### config.mk
export PLATFORM = ihp-sg13g2
export DESIGN_NAME = compressor_tree_pipe_n_bit
export DESIGN_NICKNAME = d
export VERILOG_FILES = /design/src/rtl/compressor_tree_pipe_n_bit.sv
export SDC_FILE = /design/constraint.sdc
export NUM_CORES = 1
export LEC_CHECK = 0
export BUFFER_PORTS_ARGS = -buffer_cell sg13g2_buf_4
export CAP_MARGIN = 10
export CORE_MARGIN = 20
export CORE_UTILIZATION = 51
export DETAILED_ROUTE_END_ITERATION = 12
export PLACE_DENSITY = 0.77
export SLEW_MARGIN = 30
export SYNTH_ARGS = -nofsm -noshare
export SYNTH_HDL_FRONTEND = slang
export SYNTH_SLANG_ARGS = --single-unit
### constraint.sdc
create_clock -name clk_i -period 1.2 [get_ports clk_i]
set_input_delay 0.12 -clock clk_i [delete_from_list [all_inputs] [get_ports clk_i]]
set_output_delay 0.12 -clock clk_i [all_outputs]
set_load 0.005 [all_outputs]
### src/rtl/compressor_tree_pipe_n_bit.sv
// Pipelined carry-save reduction tree: NUM_INPUTS operands reduced by 4:2 compressor
// levels to a sum/carry pair, with optional per-level registers and a valid/ready handshake.
module compressor_tree_pipe_n_bit #(
  parameter int         NUM_INPUTS   = 8,
  parameter int         INPUT_WIDTH  = 12,
  parameter int         OUTPUT_WIDTH = 16,
  parameter bit         SHIFT_CARRY  = 1'b1,
  parameter logic [3:0] REG_MASK     = 4'hF
) (
  input  logic                    clk_i,
  input  logic                    rst_ni,
  input  logic                    flush_i,
  input  logic                    valid_i,
  output logic                    ready_o,
  input  logic [INPUT_WIDTH-1:0]  operands_i [NUM_INPUTS],
  input  logic                    is_signed_i,
  output logic                    valid_o,
  input  logic                    ready_i,
  output logic [OUTPUT_WIDTH-1:0] sum_o,
  output logic [OUTPUT_WIDTH-1:0] carry_o,
  output logic [OUTPUT_WIDTH-1:0] result_o
);

  localparam int LEVELS = $clog2(NUM_INPUTS) - 1;
  localparam int WL     = INPUT_WIDTH + 2 * LEVELS;
  // Carry-save pairs are only congruent to the true sum modulo their width, so every
  // level works at the final width; operands are extended once, on entry, per is_signed.
  localparam int WF     = (WL > OUTPUT_WIDTH) ? WL : OUTPUT_WIDTH;

  logic [LEVELS-1:0] stage_vld;
  logic [LEVELS:0]   vld_at;
  logic [LEVELS:0]   rdy_at;

  // Handshake chain: combinational levels pass valid/ready straight through.
  always_comb begin
    vld_at         = '0;
    rdy_at         = '0;
    vld_at[0]      = valid_i;
    for (int k = 0; k < LEVELS; k++) begin
      vld_at[k+1] = REG_MASK[k] ? stage_vld[k] : vld_at[k];
    end
    rdy_at[LEVELS] = ready_i;
    for (int k = LEVELS - 1; k >= 0; k--) begin
      rdy_at[k] = (REG_MASK[k] && !stage_vld[k]) || rdy_at[k+1];
    end
  end

  genvar gi, gj;
  for (gi = 0; gi < LEVELS; gi++) begin : g_lvl
    localparam int NI = NUM_INPUTS >> gi;
    localparam int NO = NI / 2;

    logic [WF-1:0] in_w  [NI];
    logic [WF-1:0] lvl_d [NO];
    logic [WF-1:0] out_w [NO];

    if (gi == 0) begin : g_src
      for (gj = 0; gj < NI; gj++) begin : g_ext
        assign in_w[gj] = {{(WF-INPUT_WIDTH){is_signed_i & operands_i[gj][INPUT_WIDTH-1]}},
                           operands_i[gj]};
      end
    end else begin : g_src
      for (gj = 0; gj < NI; gj++) begin : g_fwd
        assign in_w[gj] = g_lvl[gi-1].out_w[gj];
      end
    end

    // 4:2 compressor as two chained 3:2 rows; outputs are (sum, aligned carry) pairs.
    for (gj = 0; gj < NO / 2; gj++) begin : g_cmp
      logic [WF-1:0] s1;
      logic [WF-1:0] c1;
      assign s1 = in_w[4*gj] ^ in_w[4*gj+1] ^ in_w[4*gj+2];
      assign c1 = ((in_w[4*gj] & in_w[4*gj+1]) | (in_w[4*gj] & in_w[4*gj+2]) |
                   (in_w[4*gj+1] & in_w[4*gj+2])) << 1;
      assign lvl_d[2*gj]   = s1 ^ c1 ^ in_w[4*gj+3];
      assign lvl_d[2*gj+1] = ((s1 & c1) | (s1 & in_w[4*gj+3]) | (c1 & in_w[4*gj+3])) << 1;
    end

    if (REG_MASK[gi]) begin : g_stage
      logic          vld_q;
      logic [WF-1:0] data_q [NO];

      always_ff @(posedge clk_i or negedge rst_ni) begin
        if (!rst_ni) begin
          vld_q <= 1'b0;
          for (int j = 0; j < NO; j++) begin
            data_q[j] <= '0;
          end
        end else begin
          if (flush_i) begin
            vld_q <= 1'b0;
          end else if (rdy_at[gi]) begin
            vld_q <= vld_at[gi];
          end
          if (rdy_at[gi] && vld_at[gi]) begin
            data_q <= lvl_d;
          end
        end
      end

      assign stage_vld[gi] = vld_q;
      assign out_w         = data_q;
    end else begin : g_stage
      assign stage_vld[gi] = 1'b0;
      assign out_w         = lvl_d;
    end
  end

  logic [WF-1:0] fin_sum;
  logic [WF-1:0] fin_carry;
  logic [WF-1:0] carry_half;

  assign fin_sum    = g_lvl[LEVELS-1].out_w[0];
  assign fin_carry  = g_lvl[LEVELS-1].out_w[1];
  // The final carry always has a zero LSB, so halving it loses nothing.
  assign carry_half = fin_carry >> 1;

  assign sum_o    = fin_sum[OUTPUT_WIDTH-1:0];
  assign carry_o  = SHIFT_CARRY ? fin_carry[OUTPUT_WIDTH-1:0] : carry_half[OUTPUT_WIDTH-1:0];
  assign result_o = fin_sum[OUTPUT_WIDTH-1:0] + fin_carry[OUTPUT_WIDTH-1:0];
  assign valid_o  = vld_at[LEVELS];
  assign ready_o  = rdy_at[0];

endmodule
==> results.sh, run 1 <==
export IMPL_hold_path_class="input pin to flip-flop"
export IMPL_worstPathArrival_ns=1.69
export IMPL_ys_top_cells_by_area="sg13g2_dfrbpq_1, sg13g2_xnor2_1, sg13g2_nor2_1"
export IMPL_clockBufferDepth=2
export IMPL_post_synth_cell_area_avg_um2=14.6
export IMPL_startpoint_type="flip-flop"
export IMPL_crit_path_max_incr_delay_ns=0.21
export IMPL_crit_slowest_cell="sg13g2_or3_2"
export IMPL_setup_viol=11
export IMPL_finalCriticalPeriod_ns=1.81
export IMPL_drt_total_wl_um=22300
export IMPL_cp_num_cells=11
export IMPL_synth_comb_area_leader="XOR/XNOR gates"
export IMPL_antenna_found_initial=0
export IMPL_yosysUniqueCellTypes=27
export IMPL_floorplan_initialDensity=0.527
export IMPL_outcome="finished, violations left"
export IMPL_synth_yosys_seq_area_share=0.378
export IMPL_ios=152
export IMPL_worstHoldPathCells=3
export IMPL_power_leakage_uw=0.514
export IMPL_gr_max_usage_layer="Metal2"
export IMPL_post_synth_xor_area_fraction=0.230
export IMPL_netlist_instances=764
export IMPL_pre_cts_ws_ns=-0.374
export IMPL_grt_pass1_wl_um=36100
export IMPL_worst_setup_path_type="flip-flop to primary output"
export IMPL_crit_path_cell_trace="or2_1 > a221oi_1 > buf_2 > o21ai_1 > nand3_1 > a221oi_1 > or3_2 > o21ai_1 > and3_1 > xnor2_1 > buf_4"
export IMPL_vias_per_cell=5.67
export IMPL_avgRoutedWirePerCell_um=22.2
export IMPL_grt_overflow_total=0
export IMPL_worst_ep_required_time_ns=1.08
export IMPL_cts_htree_levels=4
export IMPL_internal_power_uw=9550
export IMPL_route_antenna_remaining_nets=0
export IMPL_pwr_share_clk=0.222
export IMPL_post_synth_instance_area_um2=11200
export IMPL_report_final_slew_viol_count=0
export IMPL_detailed_place_hpwl_um=18600
export IMPL_root_buffer="sg13g2_buf_8"
export IMPL_sw_frac_of_total=0.269
export IMPL_max_ir_drop_vdd_mv=28.2
export IMPL_num_antenna_cells=0
export IMPL_synth_seq_cells=86
export IMPL_multiInputGateArea_um2=6600
export IMPL_yosys_warnings=1
export IMPL_synth_top_area_cell="sg13g2_dfrbpq_1"
export IMPL_finalCritPeriodShare=1.51
export IMPL_route_vias_total=5708
export IMPL_power_sequential_fraction=0.410
export IMPL_metal2_usage=0.209
export IMPL_synthesized_area_fraction_occupied_by_and_or_nand_nor_cells=0.175
export IMPL_final_hold_viol_count=0
export IMPL_portBuffers=149
export IMPL_synth_largest_type_area_fraction=0.378
export IMPL_post_layout_nonfiller_instances=1006
export IMPL_share_of_synthesized_area_spent_on_multiplexers=0.00325
export IMPL_max_cap_violations=0
export IMPL_detailedRoute_firstIterationViolations=247
export IMPL_critPathBufInv=2
export IMPL_tapCellCount=0
export IMPL_worstSetupEndpointType="primary output"
export IMPL_max_fanout_violation_count=1
export IMPL_fill_cells=1011
export IMPL_power_share_combinational=0.368
export IMPL_worst_path_max_fanout=3
export IMPL_route_detailed_drc=0
export IMPL_cts_clk_slew_worst_paths_ns=0.03
export IMPL_regArea_um2=4220
export IMPL_slew_headroom=0.914
export IMPL_most_common_layout_cells="sg13g2_buf_4, sg13g2_xnor2_1, sg13g2_nor2_1"
export IMPL_post_place_cells=970
export IMPL_max_clock_freq_mhz=551
export IMPL_worst_reg2reg_path_depth=8
export IMPL_crit_family="simple AND/OR/NAND/NOR gates"
export IMPL_metal4_usage=0.000126
export IMPL_pwr_per_cell_area_nw_per_um2=882
export IMPL_syn_to_layout_area_delta_pct=32.8
export IMPL_drive_above_1_share=0.209
export IMPL_clock_latency_ns=0.30
export IMPL_placement_rows=38
export IMPL_cts_buf_count=17
export IMPL_die_w_um=188
export IMPL_final_net_count=1100
export IMPL_number_of_detailed_route_iterations_in_the_first_pass=4
export IMPL_die_y_um=188
export IMPL_via_count_of_the_first_global_routing_pass=6039
export IMPL_layout_commonest_cell="sg13g2_buf_4"
export IMPL_synth_compound_gate_area_share=0.177
export IMPL_skew_ns=0.00300
export IMPL_fp_dieArea_um2=35300
export IMPL_p_switching_uw=3510
export IMPL_fraction_of_metal3_tracks_used_by_global_routing=0.143
export IMPL_grt_usage=0.0863
export IMPL_violations="fanout limit, setup timing"
export IMPL_timing_worst_slew_pin_value_ns=0.216
export IMPL_clkSinkCount=86
export IMPL_grt_start_max_net_pins=17
export IMPL_grt_setup_unrepaired="yes"
export IMPL_final_critical_path_setup_slack_ns=-0.615
export IMPL_cts_tree="done"
export IMPL_gpl_final_weighted_congestion=0.568
export IMPL_core_area_um2=21200
## cell usage after synthesis
cell / instances
sg13g2_a21o_1: 41
sg13g2_a21oi_1: 85
sg13g2_a21oi_2: 1
sg13g2_a221oi_1: 5
sg13g2_a22oi_1: 1
sg13g2_and2_1: 8
sg13g2_and2_2: 1
sg13g2_and3_1: 3
sg13g2_buf_1: 41
sg13g2_buf_2: 1
sg13g2_buf_4: 4
sg13g2_dfrbpq_1: 86
sg13g2_inv_1: 7
sg13g2_mux2_1: 2
sg13g2_nand2_1: 60
sg13g2_nand2b_1: 3
sg13g2_nand3_1: 5
sg13g2_nor2_1: 113
sg13g2_nor2b_1: 1
sg13g2_nor3_1: 42
sg13g2_nor4_1: 2
sg13g2_o21ai_1: 65
sg13g2_or2_1: 8
sg13g2_or3_2: 1
sg13g2_tielo: 1
sg13g2_xnor2_1: 136
sg13g2_xor2_1: 41
## repair_timing
action                                  4_1_cts  5_1_grt
cloned                                        0        0
pin swaps                                    10       12
hold buffers                                  3        0
endpoints found under the setup margin       11       21
endpoints found under the hold margin         3        0
setup buffers                                 8        2
gates resized for setup                       4       11
## stage by stage
stage,hold WS (ns),total power [µW],utilization,instance area [µm²],TNS (ns)
2_1_floorplan,0.173,7950,-,11200,-0.233
3_3_place_gp,0.249,9960,0.655,13900,-1.35
3_5_place_dp,0.253,10100,0.655,13900,-2.08
4_1_cts,0.0162,13200,0.699,14800,-5.06
5_1_grt,0.0109,13800,0.700,14800,-6.41
6_report,0.0230,13100,0.700,14800,-4.75
## metal layers
layer | wire, µm | share of wire
Metal2 | 11700 | 0.53
Metal3 | 10200 | 0.46
Metal4 | 330 | 0.015
Metal5 | 0 | 0
## worst register-to-register path, stage by stage, from the launching register on
cell and delay, ns:
sg13g2_dfrbpq_1 0.18, sg13g2_nand2b_1 0.09, sg13g2_or2_1 0.15, sg13g2_nand2_2 0.06
sg13g2_buf_8 0.09, sg13g2_buf_8 0.08, sg13g2_buf_1 0.14, sg13g2_nand2_1 0.09
sg13g2_o21ai_1 0.04
## cell type report
| cell class | count | area share |
|---|---|---|
| Clock buffer | 17 | 0.0506 |
| Clock inverter | 10 | 0.00367 |
| Inverter | 7 | 0.00257 |
| Multi-Input combinational cell | 624 | 0.446 |
| Sequential cell | 86 | 0.285 |
| Tie cell | 2 | 0.000980 |
| Timing Repair Buffer | 260 | 0.211 |
## flip-flops by register name (all words and copies together), names as in the netlist
name	count
g_lvl.g_stage.vld_q	1
sum_o	16
carry_o	14
valid_o	1
g_lvl.g_stage.data_q	54
## final timing paths
path | to | slack [ns] | start
max | result_o[15] | -0.61 | carry_o[3]
min | g_lvl[0].g_stage.data_q[33] | 0.02 | operands_i[48]
max reg2reg | g_lvl[0].g_stage.data_q[48] | 0.15 | valid_o
min reg2reg | g_lvl[0].g_stage.data_q[16] | 0.30 | g_lvl[0].g_stage.data_q[16]
max in group asynchronous | carry_o[11] | 0.75 | rst_ni
min in group asynchronous | sum_o[14] | 0.04 | rst_ni
## power by group through the flow
stage / sequential [µW] / clock (µW) / combinational [µW]
global route: 5440 / 3060 / 5320
floorplan: 5260 / 0 / 2690
global placement: 5330 / 0 / 4640
detailed placement: 5390 / 0 / 4760
CTS: 5360 / 2940 / 4860
finish: 5360 / 2900 / 4800
## cells by family (layout without fill, tap and decap cells)
group           Yosys count  count (layout)
buf+inv                  53             294
mux                       2               2
flops                    86              86
xor+xnor                177             177
other cells               1               2
simple gates            247             247
compound gates          198             198
No activity file was read; power rests on OpenSTA's default activity.
==> inputs of run 2 (changes only) <==
--- a/config.mk
+++ b/config.mk
@@ -11,6 +11,7 @@
 export CORE_UTILIZATION = 51
 export DETAILED_ROUTE_END_ITERATION = 12
 export PLACE_DENSITY = 0.77
+export SETUP_SLACK_MARGIN = 0.15
 export SLEW_MARGIN = 30
 export SYNTH_ARGS = -nofsm -noshare
 export SYNTH_HDL_FRONTEND = slang
==> run 2 against run 1 <==
Net effect:
- the flow still finishes with violations (fanout limit, setup timing)
- wire length grew 3.2%
- via count grew 0.25%
- non-clock buffer count rose by 2
- die area did not move
- clock skew up 0.010 ns
- combinational power rose by 3%
- critical path depth decreased by 1
- register-to-register slack gained 0.06 ns
- critical endpoint unchanged
- sequential cell count unchanged
- global-route usage rose by 0.077 points
- hold slack better by 0.033 ns
- utilization up 1.2 points
==> results.sh, run 2 (same netlist as run 1, synthesis figures left out) <==
export IMPL_grt_overflow_total=0
export IMPL_most_common_layout_cells="sg13g2_buf_4, sg13g2_xnor2_1, sg13g2_nor2_1"
export IMPL_route_antenna_remaining_nets=0
export IMPL_crit_path_max_incr_delay_ns=0.21
export IMPL_crit_slowest_cell="sg13g2_a221oi_1"
export IMPL_clkSinkCount=86
export IMPL_cts_htree_levels=4
export IMPL_power_leakage_uw=0.506
export IMPL_wl_metal3_um=10200
export IMPL_crit_path_cell_trace="or2_1 > a221oi_1 > o21ai_1 > nand3_1 > a221oi_1 > or3_2 > o21ai_1 > and3_1 > xnor2_1 > buf_4"
export IMPL_max_fanout_violation_count=1
export IMPL_antenna_found_initial=0
export IMPL_worstPathArrival_ns=1.73
export IMPL_via_count_of_the_first_global_routing_pass=5798
export IMPL_finalCriticalPeriod_ns=1.85
export IMPL_floorplan_initialDensity=0.527
export IMPL_timing_rr_start="valid_o"
export IMPL_utilization=0.712
export IMPL_drt_total_wl_um=23000
export IMPL_max_ir_drop_vdd_mv=27.4
export IMPL_route_detailed_drc=0
export IMPL_tapCellCount=0
export IMPL_vias_per_cell=5.68
export IMPL_routedLengthmetal2_um=12300
export IMPL_outcome="finished, violations left"
export IMPL_metal4_routed_wirelength_um=455
export IMPL_drive_above_1_share=0.238
export IMPL_startpoint_type="flip-flop"
export IMPL_grt_pass1_wl_um=36400
export IMPL_hold_start="ready_i"
export IMPL_critPathLaunch="sum_o[3]"
export IMPL_worstSetupEndpointType="primary output"
export IMPL_cts_clk_slew_worst_paths_ns=0.03
export IMPL_fp_dieArea_um2=35300
export IMPL_max_clock_freq_mhz=540
export IMPL_ios=152
export IMPL_largest_reg_flops=54
export IMPL_detailed_place_hpwl_um=19000
export IMPL_layout_commonest_cell="sg13g2_buf_4"
export IMPL_violations="fanout limit, setup timing"
export IMPL_grt_setup_unrepaired="yes"
export IMPL_worst_path_max_fanout=3
export IMPL_final_critical_path_setup_slack_ns=-0.653
export IMPL_route_vias_total=5722
export IMPL_pwr_per_cell_area_nw_per_um2=874
export IMPL_clock_latency_ns=0.30
export IMPL_max_cap_violations=0
export IMPL_largest_register="g_lvl.g_stage.data_q"
export IMPL_skew_ns=0.0132
export IMPL_cts_buf_count=17
export IMPL_worst_setup_path_type="flip-flop to primary output"
export IMPL_portBuffers=149
export IMPL_critPathBufInv=1
export IMPL_detailedRoute_firstIterationViolations=298
export IMPL_final_net_count=1102
export IMPL_finalCritPeriodShare=1.54
export IMPL_gpl_final_weighted_congestion=0.564
export IMPL_core_area_um2=21200
export IMPL_hold_path_class="input pin to flip-flop"
export IMPL_num_antenna_cells=0
export IMPL_timing_worst_slew_pin_value_ns=0.223
export IMPL_die_w_um=188
export IMPL_setup_viol=11
export IMPL_number_of_detailed_route_iterations_in_the_first_pass=4
export IMPL_grt_usage=0.0871
export IMPL_die_y_um=188
export IMPL_final_setup_tns_ns=-4.73
export IMPL_syn_to_layout_area_delta_pct=35.1
export IMPL_avgRoutedWirePerCell_um=22.8
export IMPL_cts_tree="done"
export IMPL_clockBufferDepth=2
export IMPL_crit_family="simple AND/OR/NAND/NOR gates"
export IMPL_final_hold_viol_count=0
export IMPL_root_buffer="sg13g2_buf_8"
export IMPL_worst_ep_required_time_ns=1.08
export IMPL_placement_rows=38
export IMPL_report_final_slew_viol_count=0
export IMPL_slew_headroom=0.911
export IMPL_grt_start_max_net_pins=17
-- run 2: cell count changes in the layout (fill, tap and decap cells not counted), sizes merged --
cell,before,now
dlygate4sd3,3,4
buf,274,275
-- run 2: through the flow --
stage	setup WS, ns	hold slack, ns	power, µW	area [µm²]	cells
2_1_floorplan	-0.128	0.173	7960	11200	765
3_3_place_gp	-0.291	0.248	9970	13900	966
3_5_place_dp	-0.331	0.253	10200	13900	966
4_1_cts	-0.646	0.0125	13200	14800	999
5_1_grt	-0.807	0.0477	13900	15100	1008
6_report	-0.653	0.0561	13200	15100	1008
-- run 2: repair_timing --
| item | in CTS | in global routing |
|---|---|---|
| gates resized for setup | 14 | 37 |
| hold buffers | 3 | 1 |
| endpoints found under the setup margin | 32 | 69 |
| setup buffers | 3 | 8 |
| pin swaps | 6 | 14 |
| endpoints found under the hold margin | 3 | 1 |
-- run 2: report_power, final --
part / total, µW / internal [µW] / switching (µW)
Clock: 2920 / 2020 / 903
Sequential: 5340 / 4880 / 463
Combinational: 4920 / 2700 / 2220
-- run 2: routing by layer --
metal	track usage	share of wire
Metal2	0.217	0.54
Metal3	0.139	0.44
Metal4	0.000629	0.020
Metal5	0	0
-- run 2: worst reg2reg max path, delay by kind of cell (launching register included) --
kind,cells,stage delay (ns)
buffers and inverters,3,0.37
flip-flops,1,0.18
multiplexers,1,0.18
AND/OR/NAND/NOR,2,0.15
-- run 2: layout make-up --
type / instances / area (µm²)
inverters: 7 / 38.1
flip-flops and latches: 86 / 4230
repair buffers: 262 / 3320
fillers: 982 / 6090
clock buffers: 17 / 749
multi-input cells: 624 / 6680
tie cells: 2 / 14.5
clock inverters: 10 / 54.4
-- run 2: worst paths after layout --
| path | endpoint | slack, ns | depth (start not counted) |
|---|---|---|---|
| setup / recovery | result_o[15] | -0.65 | 10 |
| max in group asynchronous | g_lvl[0].g_stage.data_q[6] | 0.74 | 3 |
| min in group asynchronous | sum_o[11] | 0.18 | 2 |
| hold reg to reg | g_lvl[0].g_stage.data_q[18] | 0.30 | 2 |
| hold / removal | valid_o | 0.06 | 3 |
| setup reg to reg | sum_o[1] | 0.21 | 6 |
